Note: the PDK is modified. The flow below ran on ASAP7 with modified .lib files, in which the cells' delays, pin capacitances and power were randomly rescaled. The results are therefore not those of the original ASAP7. The other PDK files (.lef, .gds, wire RC) are unchanged.

**config.mk**
```make
export PLATFORM = asap7
export DESIGN_NAME = conv_frame_ctrl
export DESIGN_NICKNAME = d
export VERILOG_FILES = /design/src/rtl/conv_frame_ctrl_pkg.sv /design/src/rtl/conv_frame_ctrl_valid_delay.sv /design/src/rtl/conv_frame_ctrl.sv
export SDC_FILE = /design/constraint.sdc
export NUM_CORES = 1
export LEC_CHECK = 0
export ABC_AREA = 1
export BUFFER_PORTS_ARGS = -buffer_cell BUFx2_ASAP7_75t_R
export CAP_MARGIN = 20
export CORE_MARGIN = 1
export CORE_UTILIZATION = 58
export CORNER = WC
export DETAILED_ROUTE_END_ITERATION = 12
export GPL_ROUTABILITY_DRIVEN = 0
export PLACE_DENSITY = 0.92
export SETUP_SLACK_MARGIN = 5.0
export SLEW_MARGIN = 25
export SYNTH_ARGS = -nofsm -noshare
export SYNTH_HDL_FRONTEND = slang
export SYNTH_SLANG_ARGS = --single-unit
export WC_NLDM_LIB_FILES = /design/modified/asap7sc7p5t_AO_RVT_SS_nldm_211120.lib /design/modified/asap7sc7p5t_INVBUF_RVT_SS_nldm_220122.lib /design/modified/asap7sc7p5t_OA_RVT_SS_nldm_211120.lib /design/modified/asap7sc7p5t_SIMPLE_RVT_SS_nldm_211120.lib /design/modified/asap7sc7p5t_SEQ_RVT_SS_nldm_220123.lib
```
**constraint.sdc**
```tcl
# times in ps, capacitances in fF
create_clock -name iCLK -period 832 [get_ports iCLK]
set_clock_uncertainty 20 [all_clocks]
set_input_delay 0 -clock iCLK [delete_from_list [all_inputs] [get_ports iCLK]]
set_output_delay 0 -clock iCLK [all_outputs]
set_load 1 [all_outputs]
```
**src/rtl/conv_frame_ctrl_pkg.sv**
```systemverilog
// Shared types and defaults for the Sobel frame sequencer.
package conv_frame_ctrl_pkg;

  typedef enum logic [2:0] {
    WAIT_IDLE,
    WAIT_SOF,
    PRIME,
    RUN,
    DONE
  } state_e;

  localparam int unsigned CNT_W        = 11;
  localparam int unsigned IMG_W_DEF    = 640;
  localparam int unsigned IMG_H_DEF    = 480;
  localparam int unsigned PIPE_LAT_DEF = 3;

endpackage : conv_frame_ctrl_pkg

```
**src/rtl/conv_frame_ctrl_valid_delay.sv**
```systemverilog
// Window-flag alignment: 2-bit shift register of configurable depth.
module valid_delay #(
  parameter int unsigned DEPTH = 3
) (
  input  logic       clk,
  input  logic       clr,
  input  logic [1:0] din,
  output logic [1:0] dout
);

  logic [1:0] sr_q [DEPTH];
  logic [1:0] sr_d [DEPTH];

  always_comb begin
    sr_d[0] = din;
    for (int unsigned i = 1; i < DEPTH; i++) begin
      sr_d[i] = sr_q[i-1];
    end
  end

  always_ff @(posedge clk) begin
    if (clr) begin
      for (int unsigned i = 0; i < DEPTH; i++) begin
        sr_q[i] <= '0;
      end
    end else begin
      for (int unsigned i = 0; i < DEPTH; i++) begin
        sr_q[i] <= sr_d[i];
      end
    end
  end

  assign dout = sr_q[DEPTH-1];

endmodule : valid_delay

```
**src/rtl/conv_frame_ctrl.sv**
```systemverilog
// Frame sequencer: pixel coordinates, window flags, mode latching, frame errors.
module conv_frame_ctrl
  import conv_frame_ctrl_pkg::*;
#(
  parameter int unsigned IMG_W    = IMG_W_DEF,
  parameter int unsigned IMG_H    = IMG_H_DEF,
  parameter int unsigned PIPE_LAT = PIPE_LAT_DEF,
  parameter int unsigned CW       = CNT_W
) (
  input  logic          iCLK,
  input  logic          iRST,
  input  logic          iFVAL,
  input  logic          iDVAL,
  input  logic          iSW,
  input  logic          iSW1,
  output logic          oMODE_EDGE,
  output logic          oMODE_HORZ,
  output logic [CW-1:0] oCOL,
  output logic [CW-1:0] oROW,
  output logic          oWIN_VAL,
  output logic          oBORDER,
  output logic          oSOF,
  output logic          oEOF,
  output logic          oFRAME_ERR
);

  localparam logic [CW-1:0] COL_LAST = CW'(IMG_W - 1);
  localparam logic [CW-1:0] ROW_LAST = CW'(IMG_H - 1);
  localparam logic [CW-1:0] ROW_ONE  = CW'(1);
  localparam logic [CW-1:0] TWO      = CW'(2);

  state_e        state_q, state_d;
  logic          fval_q;
  logic [CW-1:0] col_q, col_d;
  logic [CW-1:0] row_q, row_d;
  logic          mode_edge_q, mode_edge_d;
  logic          mode_horz_q, mode_horz_d;
  logic          long_err_q, long_err_d;

  logic          accept;
  logic          fval_rise;
  logic          col_last;
  logic          row_last;
  logic          sof;
  logic          eof;
  logic          interior;
  logic          frame_err;
  logic [1:0]    flag_in;
  logic [1:0]    flag_out;

  always_comb begin
    accept    = iDVAL && ((state_q == PRIME) || (state_q == RUN));
    fval_rise = iFVAL && !fval_q;
    col_last  = (col_q == COL_LAST);
    row_last  = (row_q == ROW_LAST);
    sof       = accept && (col_q == '0) && (row_q == '0);
    eof       = accept && col_last && row_last;
    interior  = (col_q >= TWO) && (row_q >= TWO);
    flag_in   = {accept && interior, accept && !interior};
  end

  // An EOF accept coinciding with the iFVAL fall is a complete frame,
  // so the EOF branches are tested before the short-frame error.
  always_comb begin
    state_d     = state_q;
    col_d       = col_q;
    row_d       = row_q;
    mode_edge_d = mode_edge_q;
    mode_horz_d = mode_horz_q;
    long_err_d  = long_err_q;
    frame_err   = 1'b0;

    if (accept) begin
      if (col_last) begin
        col_d = '0;
        row_d = row_last ? '0 : row_q + 1'b1;
      end else begin
        col_d = col_q + 1'b1;
      end
    end

    case (state_q)
      WAIT_IDLE: begin
        if (!iFVAL) state_d = WAIT_SOF;
      end
      WAIT_SOF: begin
        if (fval_rise) begin
          mode_edge_d = iSW;
          mode_horz_d = iSW1;
          col_d       = '0;
          row_d       = '0;
          long_err_d  = 1'b0;
          state_d     = PRIME;
        end
      end
      PRIME: begin
        if (eof) begin
          state_d = iFVAL ? DONE : WAIT_SOF;
        end else if (!iFVAL) begin
          frame_err = 1'b1;
          state_d   = WAIT_SOF;
        end else if (accept && col_last && (row_q == ROW_ONE)) begin
          state_d = RUN;
        end
      end
      RUN: begin
        if (eof) begin
          state_d = iFVAL ? DONE : WAIT_SOF;
        end else if (!iFVAL) begin
          frame_err = 1'b1;
          state_d   = WAIT_SOF;
        end
      end
      DONE: begin
        if (!iFVAL) begin
          state_d = WAIT_SOF;
        end else if (iDVAL && !long_err_q) begin
          frame_err  = 1'b1;
          long_err_d = 1'b1;
        end
      end
      default: state_d = WAIT_IDLE;
    endcase
  end

  always_ff @(posedge iCLK) begin
    if (iRST) begin
      state_q     <= WAIT_IDLE;
      fval_q      <= 1'b0;
      col_q       <= '0;
      row_q       <= '0;
      mode_edge_q <= 1'b0;
      mode_horz_q <= 1'b0;
      long_err_q  <= 1'b0;
    end else begin
      state_q     <= state_d;
      fval_q      <= iFVAL;
      col_q       <= col_d;
      row_q       <= row_d;
      mode_edge_q <= mode_edge_d;
      mode_horz_q <= mode_horz_d;
      long_err_q  <= long_err_d;
    end
  end

  valid_delay #(
    .DEPTH(PIPE_LAT)
  ) u_valid_delay (
    .clk  (iCLK),
    .clr  (iRST),
    .din  (flag_in),
    .dout (flag_out)
  );

  assign oMODE_EDGE = mode_edge_q;
  assign oMODE_HORZ = mode_horz_q;
  assign oCOL       = col_q;
  assign oROW       = row_q;
  assign oWIN_VAL   = flag_out[1];
  assign oBORDER    = flag_out[0];
  assign oSOF       = sof;
  assign oEOF       = eof;
  assign oFRAME_ERR = frame_err;

endmodule : conv_frame_ctrl
```
**asap7_excerpts/config.mk**
```make
# From asap7/config.mk (excerpt)
# The design's config.mk overrides what is set with ?=.
export DONT_USE_CELLS          = *x1p*_ASAP7* *xp*_ASAP7*
export DONT_USE_CELLS          += SDF* ICG*
export IO_PLACER_H             ?= M4
export IO_PLACER_V             ?= M5
export PLACE_DENSITY ?= 0.60
export MIN_ROUTING_LAYER       ?= M2
export MIN_CLK_ROUTING_LAYER   ?= M4
export MAX_ROUTING_LAYER       ?= M7
```
**asap7_excerpts/tech.lef**
```lef
# From asap7/lef/asap7_tech_1x_201209.lef (excerpt)
LAYER M2
  TYPE ROUTING ;
  DIRECTION HORIZONTAL ;
  WIDTH 0.018 ;
  PITCH 0.045 0.036 ;
END M2
LAYER M3
  TYPE ROUTING ;
  DIRECTION VERTICAL ;
  PITCH 0.036 ;
  WIDTH 0.018 ;
END M3
LAYER M4
  TYPE ROUTING ;
  DIRECTION HORIZONTAL ;
  PITCH 0.048 ;
  WIDTH 0.024 ;
END M4
LAYER M5
  TYPE ROUTING ;
  DIRECTION VERTICAL ;
  PITCH 0.048 ;
  WIDTH 0.024 ;
END M5
LAYER M6
  TYPE ROUTING ;
  DIRECTION HORIZONTAL ;
  PITCH 0.064 ;
  WIDTH 0.032 ;
END M6
LAYER M7
  TYPE ROUTING ;
  DIRECTION VERTICAL ;
  PITCH 0.064 ;
  WIDTH 0.032 ;
  TYPE ROUTING ;
  DIRECTION VERTICAL ;
END M7
# From asap7/lef/asap7sc7p5t_28_R_1x_220121a.lef (excerpt)
SITE asap7sc7p5t
  CLASS CORE ;
  SIZE 0.054 BY 0.270 ;
END asap7sc7p5t
```
**asap7_excerpts/setRC.tcl**
```tcl
# From asap7/setRC.tcl (excerpt)
# kohm/um and fF/um, for estimates until the routed wires are extracted.
set_layer_rc -layer M2 -resistance 4.62311E-02 -capacitance 1.84542E-01
set_layer_rc -layer M3 -resistance 3.63251E-02 -capacitance 1.53955E-01
set_layer_rc -layer M4 -resistance 2.03083E-02 -capacitance 1.89434E-01
set_layer_rc -layer M5 -resistance 1.93005E-02 -capacitance 1.71593E-01
set_layer_rc -layer M6 -resistance 1.18619E-02 -capacitance 1.76146E-01
set_layer_rc -layer M7 -resistance 1.25311E-02 -capacitance 1.47030E-01
set_wire_rc -signal -resistance 3.23151E-02 -capacitance 1.73323E-01
set_wire_rc -clock -resistance 5.13971E-02 -capacitance 1.44549E-01
```
**asap7_excerpts/modified/cells.lib**
```liberty
/* modified .lib (not the original values) */
/* Excerpt of the modified library that the flow read. Cells: for some kinds of gate, the type with
   the most instances after synthesis of the first run. Some cells of the worst setup path after
   synthesis of the first run are included. Some of that path's arcs have their delay table, with
   only the index points near the path's slews and loads. Further tables are examples, with their
   first few index points only. All files have the units and conditions of the first. Other cells,
   attributes and tables are omitted. */
/* /design/modified/asap7sc7p5t_AO_RVT_SS_nldm_211120.lib (modified) */
library (asap7sc7p5t_AO_RVT_SS_nldm_211120) {
  delay_model : table_lookup;
  capacitive_load_unit (1,ff);
  leakage_power_unit : "1pW";
  time_unit : "1ps";
  voltage_unit : "1V";
  nom_voltage : 0.63;
  lu_table_template (delay_template_7x7_x1) {
    variable_1 : input_net_transition;
    variable_2 : total_output_net_capacitance;
  }
  cell (AO21x1_ASAP7_75t_R) {
    area : 0.08748;
    leakage_power () {
      value : 1148.81;
    }
    pin (Y) {
      direction : output;
      function : "(A1 * A2) + (B)";
      timing () {
        related_pin : "A1";
        timing_sense : positive_unate;
        timing_type : combinational;
        cell_rise (delay_template_7x7_x1) {
          index_1 ("5, 10, 20");
          index_2 ("0.72, 1.44, 2.88");
          values ( \
            "36.7956, 44.6255, 59.0511", \
            "38.6786, 46.513, 60.9366", \
            "42.3204, 50.1038, 64.5321" \
          );
        }
      }
    }
    pin (A1) {
      direction : input;
      capacitance : 0.483636;
    }
    pin (A2) {
      direction : input;
      capacitance : 0.496557;
    }
    pin (B) {
      direction : input;
      capacitance : 0.497393;
    }
  }
}
/* /design/modified/asap7sc7p5t_INVBUF_RVT_SS_nldm_220122.lib (modified) */
library (asap7sc7p5t_INVBUF_RVT_SS_nldm_211120) {
  lu_table_template (delay_template_7x7_x1) {
    variable_1 : input_net_transition;
    variable_2 : total_output_net_capacitance;
  }
  power_lut_template (power_template_7x7_x1) {
    variable_1 : input_transition_time;
    variable_2 : total_output_net_capacitance;
  }
  cell (BUFx2_ASAP7_75t_R) {
    area : 0.0729;
    leakage_power () {
      value : 999.527;
    }
    pin (Y) {
      direction : output;
      function : "A";
      timing () {
        related_pin : "A";
        timing_sense : positive_unate;
        timing_type : combinational;
        cell_rise (delay_template_7x7_x1) {
          index_1 ("5, 10");
          index_2 ("1.44, 2.88, 5.76");
          values ( \
            "26.6037, 32.3782, 42.9083", \
            "28.6716, 34.4719, 44.8936" \
          );
        }
      }
    }
    pin (A) {
      direction : input;
      capacitance : 0.51663;
    }
  }
  cell (INVx1_ASAP7_75t_R) {
    area : 0.04374;
    leakage_power () {
      value : 268.72;
    }
    pin (Y) {
      direction : output;
      function : "!A";
      internal_power () {
        related_pin : "A";
        rise_power (power_template_7x7_x1) {
          index_1 ("5, 10");
          index_2 ("0.72, 1.44");
          values ( \
            "0.0872493, 0.0885962", \
            "0.0847552, 0.086675" \
          );
        }
      }
    }
    pin (A) {
      direction : input;
      capacitance : 0.54404;
    }
  }
  cell (INVx4_ASAP7_75t_R) {
    area : 0.08748;
    pin (Y) {
      direction : output;
      function : "!A";
      timing () {
        related_pin : "A";
        timing_sense : negative_unate;
        timing_type : combinational;
        cell_rise (delay_template_7x7_x1) {
          index_1 ("40, 80, 160");
          index_2 ("2.88, 5.76");
          values ( \
            "20.1751, 27.3614", \
            "26.6178, 36.7033", \
            "34.8041, 48.543" \
          );
        }
      }
    }
    pin (A) {
      direction : input;
      capacitance : 2.04068;
    }
  }
}
/* /design/modified/asap7sc7p5t_OA_RVT_SS_nldm_211120.lib (modified) */
library (asap7sc7p5t_OA_RVT_SS_nldm_211120) {
  lu_table_template (delay_template_7x7_x1) {
    variable_1 : input_net_transition;
    variable_2 : total_output_net_capacitance;
  }
  cell (OA21x2_ASAP7_75t_R) {
    area : 0.10206;
    leakage_power () {
      value : 923.402;
    }
    pin (Y) {
      direction : output;
      function : "(A1 * B) + (A2 * B)";
      timing () {
        related_pin : "A1";
        timing_sense : positive_unate;
        timing_type : combinational;
        cell_rise (delay_template_7x7_x1) {
          index_1 ("5, 10, 20");
          index_2 ("1.44, 2.88");
          values ( \
            "31.4052, 37.4395", \
            "32.9975, 39.0401", \
            "36.5879, 42.6017" \
          );
        }
      }
    }
    pin (A1) {
      direction : input;
      capacitance : 0.692557;
    }
    pin (A2) {
      direction : input;
      capacitance : 0.732947;
    }
    pin (B) {
      direction : input;
      capacitance : 0.717671;
    }
  }
}
/* /design/modified/asap7sc7p5t_SIMPLE_RVT_SS_nldm_211120.lib (modified) */
library (asap7sc7p5t_SIMPLE_RVT_SS_nldm_211120) {
  lu_table_template (delay_template_7x7_x1) {
    variable_1 : input_net_transition;
    variable_2 : total_output_net_capacitance;
  }
  power_lut_template (power_template_7x7_x1) {
    variable_1 : input_transition_time;
    variable_2 : total_output_net_capacitance;
  }
  cell (AND3x1_ASAP7_75t_R) {
    area : 0.08748;
    leakage_power () {
      value : 633.276;
    }
    pin (Y) {
      direction : output;
      function : "(A * B * C)";
    }
    pin (A) {
      direction : input;
      capacitance : 0.724242;
    }
    pin (B) {
      direction : input;
      capacitance : 0.674696;
    }
    pin (C) {
      direction : input;
      capacitance : 0.673653;
    }
  }
  cell (AND3x2_ASAP7_75t_R) {
    area : 0.10206;
    pin (Y) {
      direction : output;
      function : "(A * B * C)";
      timing () {
        related_pin : "B";
        timing_sense : positive_unate;
        timing_type : combinational;
        cell_rise (delay_template_7x7_x1) {
          index_1 ("40, 80");
          index_2 ("1.44, 2.88");
          values ( \
            "79.8161, 90.3181", \
            "94.1508, 105.092" \
          );
        }
      }
    }
    pin (A) {
      direction : input;
      capacitance : 0.72345;
    }
    pin (B) {
      direction : input;
      capacitance : 0.672516;
    }
    pin (C) {
      direction : input;
      capacitance : 0.715733;
    }
  }
  cell (NAND2x1_ASAP7_75t_R) {
    area : 0.08748;
    leakage_power () {
      value : 571.144;
    }
    pin (Y) {
      direction : output;
      function : "(!A) + (!B)";
    }
    pin (A) {
      direction : input;
      capacitance : 1.03589;
    }
    pin (B) {
      direction : input;
      capacitance : 1.03538;
    }
  }
  cell (NAND2x2_ASAP7_75t_R) {
    area : 0.1458;
    pin (Y) {
      direction : output;
      function : "(!A) + (!B)";
      timing () {
        related_pin : "A";
        timing_sense : negative_unate;
        timing_type : combinational;
        cell_rise (delay_template_7x7_x1) {
          index_1 ("10, 20, 40");
          index_2 ("5.76, 11.52");
          values ( \
            "49.3342, 79.0066", \
            "54.9395, 84.8754", \
            "67.2581, 97.0386" \
          );
        }
      }
    }
    pin (A) {
      direction : input;
      capacitance : 2.00617;
    }
    pin (B) {
      direction : input;
      capacitance : 2.14026;
    }
  }
  cell (NOR2x1_ASAP7_75t_R) {
    area : 0.08748;
    leakage_power () {
      value : 703.316;
    }
    pin (Y) {
      direction : output;
      function : "(!A * !B)";
      timing () {
        related_pin : "B";
        timing_sense : negative_unate;
        timing_type : combinational;
        cell_fall (delay_template_7x7_x1) {
          index_1 ("80, 160");
          index_2 ("0.72, 1.44, 2.88");
          values ( \
            "29.0097, 36.6295, 48.2298", \
            "39.9762, 50.3699, 66.7168" \
          );
        }
      }
      internal_power () {
        related_pin : "B";
        rise_power (power_template_7x7_x1) {
          index_1 ("5, 10, 20");
          index_2 ("0.72, 1.44, 2.88");
          values ( \
            "0.118182, 0.119902, 0.120846", \
            "0.115013, 0.117076, 0.118802", \
            "0.112457, 0.114135, 0.116712" \
          );
        }
      }
    }
    pin (A) {
      direction : input;
      capacitance : 0.977813;
    }
    pin (B) {
      direction : input;
      capacitance : 0.99388;
    }
  }
  cell (OR3x1_ASAP7_75t_R) {
    area : 0.08748;
    leakage_power () {
      value : 937.357;
    }
    pin (Y) {
      direction : output;
      function : "(A) + (B) + (C)";
      timing () {
        related_pin : "A";
        timing_sense : positive_unate;
        timing_type : combinational;
        cell_rise (delay_template_7x7_x1) {
          index_1 ("5, 10, 20");
          index_2 ("0.72, 1.44");
          values ( \
            "31.3788, 39.3282", \
            "34.2235, 42.2119", \
            "39.8965, 47.8426" \
          );
        }
      }
    }
    pin (A) {
      direction : input;
      capacitance : 0.642539;
    }
    pin (B) {
      direction : input;
      capacitance : 0.597757;
    }
    pin (C) {
      direction : input;
      capacitance : 0.598366;
    }
  }
  cell (XOR2x2_ASAP7_75t_R) {
    area : 0.16038;
    leakage_power () {
      value : 1481.19;
    }
    pin (Y) {
      direction : output;
      function : "(A * !B) + (!A * B)";
      timing () {
        related_pin : "A";
        timing_sense : positive_unate;
        timing_type : combinational;
        when : "!B";
        cell_rise (delay_template_7x7_x1) {
          index_1 ("5, 10, 20");
          index_2 ("1.44, 2.88, 5.76");
          values ( \
            "30.4528, 36.0815, 45.7798", \
            "31.7956, 37.4123, 47.1037", \
            "34.1087, 39.7252, 49.401" \
          );
        }
      }
    }
    pin (A) {
      direction : input;
      capacitance : 0.931981;
    }
    pin (B) {
      direction : input;
      capacitance : 0.991272;
    }
  }
}
/* /design/modified/asap7sc7p5t_SEQ_RVT_SS_nldm_220123.lib (modified) */
library (asap7sc7p5t_SEQ_RVT_SS_nldm_220123) {
  lu_table_template (delay_template_7x7) {
    variable_1 : input_net_transition;
    variable_2 : total_output_net_capacitance;
  }
  power_lut_template (passive_power_template_7x1) {
    variable_1 : input_transition_time;
  }
  cell (DFFHQNx1_ASAP7_75t_R) {
    area : 0.2916;
    leakage_power () {
      value : 1448.19;
    }
    pin (QN) {
      direction : output;
      function : "IQN";
      timing () {
        related_pin : "CLK";
        timing_sense : non_unate;
        timing_type : rising_edge;
        cell_fall (delay_template_7x7) {
          index_1 ("5, 10");
          index_2 ("1.44, 2.88, 5.76");
          values ( \
            "102.744, 120.138, 145.461", \
            "105.15, 122.561, 147.891" \
          );
        }
      }
    }
    pin (CLK) {
      direction : input;
      capacitance : 0.495768;
      internal_power () {
        when : "(!D * !QN)";
        fall_power (passive_power_template_7x1) {
          index_1 ("5, 10, 20");
          values ( \
            "0.306885, 0.305455, 0.302669" \
          );
        }
      }
    }
    pin (D) {
      direction : input;
      capacitance : 0.582446;
    }
    ff (IQN,IQNN) {
      clocked_on : "CLK";
      next_state : "!D";
    }
  }
}
```
# results with the modified .lib
# ---- Word level (Yosys, flattened, before mapping)
# Memories as Yosys holds them, arrays and structs flattened.
# Cells that the tools add are included.
dict set report word_totals {
  n_memories 1
  regBits 29
  word_cells 82
  mem_bits_rw 6
  inputBits 6
}
dict set report op_classes {
  mux 32
  magnitude_cmp 2
  n_reduce_logical 24
  eq_ne 11
  n_bitwise 3
  n_addsub 2
}
# memory depth word_bits rd rd_ports_with_merged_regs write_ports line_no
set mem_list {}
lappend mem_list {u_valid_delay.sr_q 3 2 3 0 3 conv_frame_ctrl_valid_delay.sv:11} ;# logic [1:0] sr_q [DEPTH];
# cell n
set op_table {}
lappend op_table {{11-bit 2-to-1 mux} 9}
lappend op_table {{11-bit by 1-bit adder with 11-bit output, second input constant} 2}
lappend op_table {{11-bit by 2-bit greater-or-equal comparator with 1-bit output, second input constant} 2}
lappend op_table {{11-bit zero test} 2}
lappend op_table {{3-bit 2-to-1 mux} 7}
lappend op_table {{3-bit case mux with 4 select lines} 1}
lappend op_table {{11-bit by 1-bit equality test with 1-bit output, second input constant} 1}
lappend op_table {{11-bit by 10-bit equality test with 1-bit output, second input constant} 1}
lappend op_table {{11-bit by 9-bit equality test with 1-bit output, second input constant} 1}
lappend op_table {{1-bit logical AND} 11}
lappend op_table {{1-bit 2-to-1 mux} 10}
lappend op_table {{3-bit by 2-bit equality test with 1-bit output, second input constant} 2}
lappend op_table {{2-bit 2-to-1 mux} 3}
lappend op_table {{2-bit != test, second input constant} 3}
lappend op_table {{4-bit by 3-bit != test with 1-bit output, second input constant} 1}
lappend op_table {{1-bit case mux with 2 select lines} 2}
lappend op_table {{2-bit AND reduction} 2}
lappend op_table {{4-bit AND reduction} 1}
lappend op_table {{2-bit OR reduction} 2}
lappend op_table {{3-bit by 1-bit equality test with 1-bit output, second input constant} 1}
lappend op_table {{3-bit equality test, second input constant} 1}
lappend op_table {{1-bit zero test} 3}
lappend op_table {{3-bit zero test} 1}
lappend op_table {{1-bit OR} 3}
lappend op_table {{2 further kinds} 2}

# ---- Longest topological paths before layout
# Gate-level depths: netlist of the first run.
dict set report depth {
  word_depth 9
  mapped_depth 11
  depth_no_buf 11
}

# ---- Cells and area by module
# Synthesis of the first run repeated with hierarchy kept, for this count alone.
dict set report unflattened {
  cells_unflattened 253
  hier_area_um2 31.187
}
# mod area_each_um2 instances seq_area_each_um2 cells_per_inst
set by_module_without_submodules {}
lappend by_module_without_submodules {conv_frame_ctrl 28.125 1 8.456 236}
lappend by_module_without_submodules {valid_delay 3.062 1 1.750 17}

# ---- Worst setup path after synthesis of the first run
# OpenSTA, ideal clock, no wires.
dict set report synth_timing {
  path_type {reg-to-reg}
  from {register state_q[2]}
  to {register row_q[5] (netlist: oROW[5])}
  arrival_ps 539.9
  setup_slack_ps 232.4
  n_path_buf 0
  period_less_slack_ps 599.6
  setup_time_ps 39.7
  path_stages_with_launch 9
  cell_sequence {DFFHQNx1 > INVx4 > NOR3x2 > INVx5 > NOR2x2 > NAND2x2 > NOR2x1 > NAND2x1 > AND3x2}
}
dict set report synth_via {
  elab_chain_len 6
  elab_cells_between_ends 8
}
# element line_no
set synth_lines {}
lappend synth_lines {{start: declaration} conv_frame_ctrl.sv:32} ;# state_e state_q, state_d;
lappend synth_lines {{start signal: assignment} conv_frame_ctrl.sv:136} ;# state_q <= state_d;
lappend synth_lines {{3-bit by 2-bit equality test with 1-bit output} conv_frame_ctrl.sv:52} ;# accept = iDVAL && ((state_q == PRIME) || (state_q == RUN));
lappend synth_lines {{1-bit logical OR} conv_frame_ctrl.sv:52}
lappend synth_lines {{1-bit logical AND} conv_frame_ctrl.sv:52}
lappend synth_lines {{11-bit 2-to-1 mux} conv_frame_ctrl.sv:73} ;# if (accept) begin
lappend synth_lines {{11-bit 2-to-1 mux} conv_frame_ctrl.sv:87} ;# if (fval_rise) begin
lappend synth_lines {{11-bit 2-to-1 mux *} conv_frame_ctrl.sv:82} ;# case (state_q)
lappend synth_lines {{end signal: assignment} conv_frame_ctrl.sv:139} ;# row_q <= row_d;
lappend synth_lines {{end: declaration} conv_frame_ctrl.sv:35} ;# logic [CW-1:0] row_q, row_d;
# Every way passes the cells marked *; elsewhere a longest branch is shown, timed or not.
# A chain may end at the register's enable or synchronous reset.

# ---- Final worst setup path of the first run
# Same ends and word-level chain as after synthesis.

# ---- Use of the excerpt's cells after synthesis of the first run
# cell_type n area_um2
set synth_cell_usage {}
lappend synth_cell_usage {INVx1 55 2.406}
lappend synth_cell_usage {NOR2x1 51 4.461}
lappend synth_cell_usage {DFFHQNx1 35 10.206}
lappend synth_cell_usage {NAND2x1 16 1.400}
lappend synth_cell_usage {AND3x1 11 0.962}
lappend synth_cell_usage {OA21x2 10 1.021}
lappend synth_cell_usage {AO21x1 6 0.525}
lappend synth_cell_usage {XOR2x2 4 0.642}
lappend synth_cell_usage {BUFx2 4 0.292}
lappend synth_cell_usage {INVx4 3 0.262}
lappend synth_cell_usage {NAND2x2 2 0.292}
lappend synth_cell_usage {AND3x2 1 0.102}
lappend synth_cell_usage {OR3x1 1 0.087}
lappend synth_cell_usage {{types not in the excerpt (17)} 66 8.675}
lappend synth_cell_usage {{all cells} 265 31.332}

# ---- Worst setup path after synthesis of the first run, arc by arc
# OpenSTA, ideal clock, no wires.
dict set report synth_path_start {
  path_type {reg-to-reg}
  launch_clock_arrival_ps 0.0
}
# cell_type pins edge_in_out input_slew_ps output_load_fF arc_delay_ps out_arrival_ps
set synth_path_arcs {}
lappend synth_path_arcs {DFFHQNx1 CLK->QN rise->fall 0.0 4.99 136.3 136.3}
lappend synth_path_arcs {INVx4 A->Y fall->rise 99.1 3.33 30.3 166.5}
lappend synth_path_arcs {NOR3x2 A->Y rise->fall 38.1 5.47 35.9 202.5}
lappend synth_path_arcs {INVx5 A->Y fall->rise 65.7 9.09 37.1 239.6}
lappend synth_path_arcs {NOR2x2 A->Y rise->fall 45.1 1.94 27.4 267.0}
lappend synth_path_arcs {NAND2x2 A->Y fall->rise 26.2 9.18 76.5 343.5}
lappend synth_path_arcs {NOR2x1 B->Y rise->fall 122.5 1.58 45.3 388.8}
lappend synth_path_arcs {NAND2x1 B->Y fall->rise 46.3 2.66 63.6 452.4}
lappend synth_path_arcs {AND3x2 B->Y rise->rise 79.6 0.58 87.5 539.9}
dict set report synth_capture {
  arrival_ps 539.9
  required_time_ps 772.3
  setup_slack_ps 232.4
}

# results with the modified .lib
==> results of run 1 <==
==> cell type report <==
class / count / share of cell area (%)
tap: 52 / 4.127
sequential: 35 / 27.78
inverter: 70 / 9.921
timing repair buffer: 51 / 10.12
clock buffer: 6 / 1.310
multi-input combinational: 155 / 46.55
clock inverter: 1 / 0.1984
==> worst max-delay path by stage <==
stage               cells after the start       start  endpoint
floorplan                               8  state_q[2]   oROW[5]
finish                                  8  state_q[2]   oROW[5]
global placement                        8  state_q[2]   oROW[5]
global route                           10  state_q[2]   oROW[7]
detailed placement                      8  state_q[2]   oROW[5]
CTS                                     8  state_q[2]   oROW[5]
==> sequential cells by signal (all words and copies together) (netlist names) <==
name and flops:
oCOL 11, fval_q 1, oROW 11, long_err_q 1
oMODE_HORZ 1, u_valid_delay.sr_q 6, state_q 3, oMODE_EDGE 1
==> layout by cell type, fill, tap and decap left out <==
cell      netlist  layout
AND5x1          1       1
OR3x1           1       1
BUFx2           4      56
AOI21x1         4       4
AND2x2          1       1
AO21x1          6       6
NOR3x2          1       1
INVx1          55      55
DFFHQNx1       35      35
INVx11          1       1
OAI21x1         8       8
AND3x2          1       1
INVx2           6       6
INVx5           1       1
AND3x1         11      11
NOR2x1         51      51
AOI211x1        1       1
INVx6           1       1
INVx4           3       3
NOR3x1         23      23
NOR2x2          8       8
OA21x2         10      10
NAND2x1        16      16
BUFx4f          0       1
INVx3           3       4
AND4x2          1       1
XOR2x2          4       4
OA211x2         4       4
AND4x1          1       1
NAND2x2         2       2
==> critical path, cell delays in order, from the launching register on <==
cell	delay, ps
DFFHQNx1	164
INVx4	32
NOR3x2	38
INVx5	39
NOR2x2	30
NAND2x2	83
NOR2x1	50
NAND2x1	71
AND3x2	93
==> stage by stage <==
step,area [sq um],setup slack [ps]
after floorplan,31.33,232.4
after global placement,34.95,211.3
after detailed placement,34.95,197.6
after CTS,36.60,185.2
after global routing,36.74,159.0
final,36.74,180.1
==> kinds of logic (layout without fill, tap and decap cells) <==
family / Yosys count / count (layout) / synth area share, %
xor gates and xnor gates: 4 / 4 / 2.047
buffers and inverters: 75 / 128 / 12.84
and+or+nand+nor: 118 / 118 / 41.09
DFF: 35 / 35 / 32.57
AOI/OAI and AO/OA: 33 / 33 / 11.45
==> what timing repair did <==
item,4_1_cts,5_1_grt
setup buffers,0,0
hold buffers,15,2
endpoints found under the hold margin,15,2
resized for setup,0,0
==> routing by layer <==
metal	vias up	global-route usage, %	wire [um]	part of all wire, %
M6	0	0	0	0
M3	118	17.13	275	50
M5	0	2.349	15	2.7
M7	-	0	0	0
M4	27	3.141	50	9.0
M1	905	-	-	-
M2	1117	17.76	213	38
==> power by group through the flow <==
stage               clock network [W]  registers (W)   logic (W)
floorplan                           0      0.0000295  0.00000796
global placement                    0      0.0000296  0.00000942
detailed placement                  0      0.0000296  0.00000953
CTS                         0.0000188      0.0000284   0.0000103
global route                0.0000198      0.0000285   0.0000110
finish                      0.0000185      0.0000284   0.0000105
==> run_results.csv, run 1 <==
group,metric,value,unit
global_routing,track_usage,8.337,%
sta,worstMarginPinSlew,170.9,ps
cts,cts_sinks,35,
global_routing,grt_pass1_wl,927,um
sta,drv_slew,0,
die,coreArea,51.18,sq um
final_layout,finalNetCount,324,
critical_path,reg2reg_slack,180,ps
synth,ys_seq_elements,35,
power,p_int,0.00003606,W
min_path,worstHoldEndpoint,"fval_q",
final_layout,nFillCells,265,
die,dieArea,87.40,sq um
synth,yosysWarnings,2,
synth,ys_seq_area_share,32.57,%
die,fp.dieW,9.349,um
critical_path,startpoint_type,"register",
place,dp_hpwl,435,um
synth,ys.flop_type,"DFFHQNx1",
global_routing,grt_overflow_total,0,
die,chipHeight,9.349,um
cts,insertion_delay,86,ps
synth,postSynthAreaPerCell,0.1182,sq um
critical_path,path_max_fanout,9,
routing,vias,2167,
power,p_clk_share,32.3,%
power,power,0.00005749,W
critical_path,crit_required,870,ps
die,ioPinCount,35,
sta,fmax,1.534,GHz
synth,synthArstFlopShare,0,%
synth,synth.most_common_cell,"INVx1",
sta,finalSetupViolations,0,
cts,cts.clk_slew.worst_paths,57,ps
synth,synth_nets,271,
cts,htreeDepth,2,
synth,synth_cells,265,
synth,synth_top_area_share,32.57,%
final_layout,n_antenna_cell,0,
sta,post-route-min-period,651.9,ps
min_path,worst_hold_path.num_cells,5,
sta,final_hold_viol_count,0,
die,num_rows,26,
synth,synth_common_cells,"55 x INVx1, 51 x NOR2x1, 35 x DFFHQNx1, 23 x NOR3x1, 16 x NAND2x1",
cts,cts_tree,"built",
critical_path,r2r_start,"state_q[2]",
sta,setup_tns,0,ps
power,combPwrFrac,18.3,%
sta,rsz0062_at_grt,"no",
global_routing,grt_max_degree,11,
routing,ant_nets,0,
sta,slew_headroom,46.59,%
routing,vias_per_cell,5.857,
place,io_buffers,34,
power,switching_share,36.90,%
min_path,min-delay-start,"iFVAL",
routing,post-route-drc-count,0,
synth,synth.area.top_cells,"DFFHQNx1 33%, NOR2x1 14%, NOR3x1 12%, INVx1 7.7%, NAND2x1 4.5%",
min_path,hold_class,"in -> reg",
final_layout,syn_to_final_growth,17.27,%
run,cap_violations,0,
power,switchingPower,0.00002121,W
critical_path,r2r_cells,8,
synth,syn_area,31.33,sq um
final_layout,final_core_util,71.79,%
critical_path,path_class,"reg -> reg",
power,seqPwrFrac,49.5,%
sta,whs,5.724,ps
die,start_util,61.22,%
critical_path,rr_endpoint,"oROW[5]",
critical_path,worstPathArrival,690,ps
place,dp_cells,346,
cts,cts_buffer_depth,2,
status,outcome,"completed",
routing,first_pass_iters,3,
final_layout,multi_input_area,17.10,sq um
synth,yosysTopAreaCell,"DFFHQNx1",
cts,numCtsBuffers,5,
synth,synth.distinct_cells,30,
cts,clockRootBuffer,"BUFx2",
power,vdd_drop_max,648.1,uV
critical_path,end_kind,"register",
sta,fin_crit_sh,78.36,%
final_layout,layout-drive-gt1-share,33.02,%
power,p_leak,222.8,nW
routing,totalWireLength,555,um
final_layout,regArea,10.21,sq um
routing,wl_per_cell,1.500,um
global_routing,grt_pass1_vias,2084,
routing,drt_iter0_markers,11,
power,power_density,1565,nW/um^2
final_layout,instances_no_fill,370,
No activity file was read; power rests on OpenSTA's default activity.
==> run 2: changes to the inputs <==
Clock period 832 ps to 620 ps, I/O delays scaled along.
# results with the modified .lib
==> run_results.csv, run 2 (synthesis results as in run 1) <==
group,metric,value,unit
status,outcome,"completed",
sta,setup_tns,0,ps
power,vdd_drop_max,734.6,uV
die,num_rows,26,
routing,wl_per_cell,1.426,um
cts,numCtsBuffers,5,
power,p_leak,239.8,nW
min_path,hold_class,"in -> reg",
die,chipHeight,9.349,um
sta,fin_crit_sh,96.23,%
die,coreArea,51.18,sq um
final_layout,finalNetCount,345,
sta,finalSetupViolations,0,
global_routing,grt_overflow_total,0,
die,start_util,61.22,%
global_routing,grt_pass1_wl,935,um
place,dp_hpwl,443.5,um
critical_path,end_kind,"output port",
critical_path,worstPathArrival,577,ps
routing,vias_per_cell,5.758,
critical_path,crit_required,600,ps
run,cap_violations,0,
critical_path,path_max_fanout,3,
final_layout,layout-drive-gt1-share,37.65,%
die,ioPinCount,35,
final_layout,layout_commonest_cell,"BUFx2",
sta,rsz0062_at_grt,"yes",
sta,final_hold_viol_count,0,
cts,cts_sinks,35,
routing,ant_nets,0,
cts,clockRootBuffer,"BUFx2",
sta,worstMarginPinSlew,139.9,ps
routing,vias,2257,
final_layout,syn_to_final_growth,22.43,%
final_layout,final_core_util,74.96,%
sta,drv_slew,0,
cts,cts_buffer_depth,2,
final_layout,layout.cells.most_common_list,"77 x BUFx2, 55 x INVx1, 51 x NOR2x1",
final_layout,nFillCells,267,
cts,htreeDepth,2,
critical_path,path_class,"reg -> out",
die,fp.dieW,9.349,um
sta,post-route-min-period,596.6,ps
die,dieArea,87.40,sq um
routing,first_pass_iters,3,
global_routing,grt_max_degree,12,
routing,post-route-drc-count,0,
sta,slew_headroom,56.28,%
sta,fmax,1.676,GHz
global_routing,track_usage,8.381,%
sta,setup_slack,23.35,ps
place,io_buffers,34,
place,place_ws,26.42,ps
cts,cts_tree,"built",
routing,drt_iter0_markers,27,
critical_path,startpoint_type,"register",
global_routing,grt_pass1_vias,2203,
power,power_density,2051,nW/um^2
cts,insertion_delay,90,ps
routing,totalWireLength,559,um
final_layout,n_antenna_cell,0,
cts,cts.clk_slew.worst_paths,65,ps
## run 2: stage by stage
step | hold slack, ps | total power (W) | instance area (sq um) | instances
finish | 3.338 | 0.00007866 | 38.36 | 392
global route | 3.123 | 0.00008121 | 38.36 | 392
CTS | 1.256 | 0.00007876 | 38.16 | 390
detailed placement | 22.78 | 0.00005284 | 36.26 | 364
global placement | 22.59 | 0.00005266 | 36.26 | 364
floorplan | -5.982 | 0.00005021 | 31.33 | 265
## run 2: critical path, cell delays in order, from the launching register on
cell	delay [ps]
DFFHQNx1	154
INVx4	30
AND3x1	78
AND2x2	65
AND3x1	76
INVx1	31
OAI21x1	16
BUFx2	35
## run 2: worst paths after layout
check | from | endpoint | slack (ps) | cells past startpoint
hold reg to reg | u_valid_delay.sr_q[0][0] | u_valid_delay.sr_q[0][2] | 74 | 1
hold / removal | iRST | long_err_q | 3 | 6
setup / recovery | state_q[2] | oFRAME_ERR | 23 | 7
setup reg to reg | state_q[1] | oROW[7] | 29 | 9
## run 2: layout make-up
| type | count | area [sq um] | share of cell area [%] |
|---|---|---|---|
| Sequential cell | 35 | 10.21 | 26.61 |
| Clock inverter | 3 | 0.2187 | 0.5701 |
| Multi-Input combinational cell | 155 | 17.16 | 44.74 |
| Timing Repair Buffer | 72 | 5.249 | 13.68 |
| Clock buffer | 5 | 0.3645 | 0.9502 |
| Tap cell | 52 | 1.516 | 3.953 |
| Inverter | 70 | 3.645 | 9.502 |
## run 2: power by group
part / internal, W / total (W) / switching, W
combinational: 0.00000493 / 0.0000145 / 0.00000934
sequential: 0.0000369 / 0.0000382 / 0.00000121
clock: 0.00000625 / 0.0000260 / 0.0000198
## run 2: repair_timing
| item | in CTS | in global routing |
|---|---|---|
| setup buffers | 0 | 2 |
| setup endpoints to repair | 0 | 3 |
| gates resized for setup | 0 | 1 |
| hold buffers | 18 | 0 |
| hold endpoints to repair | 14 | 0 |
## run 2: metal layers
| layer | share of wire, % | GRT usage [%] | wire, um | vias to the layer above |
|---|---|---|---|---|
| M1 | - | - | - | 948 |
| M2 | 36 | 16.74 | 204 | 1183 |
| M3 | 53 | 18.54 | 294 | 101 |
| M4 | 8.2 | 2.860 | 46 | 25 |
| M5 | 2.5 | 2.203 | 14 | 0 |
| M6 | 0 | 0 | 0 | 0 |
| M7 | 0 | 0 | 0 | - |
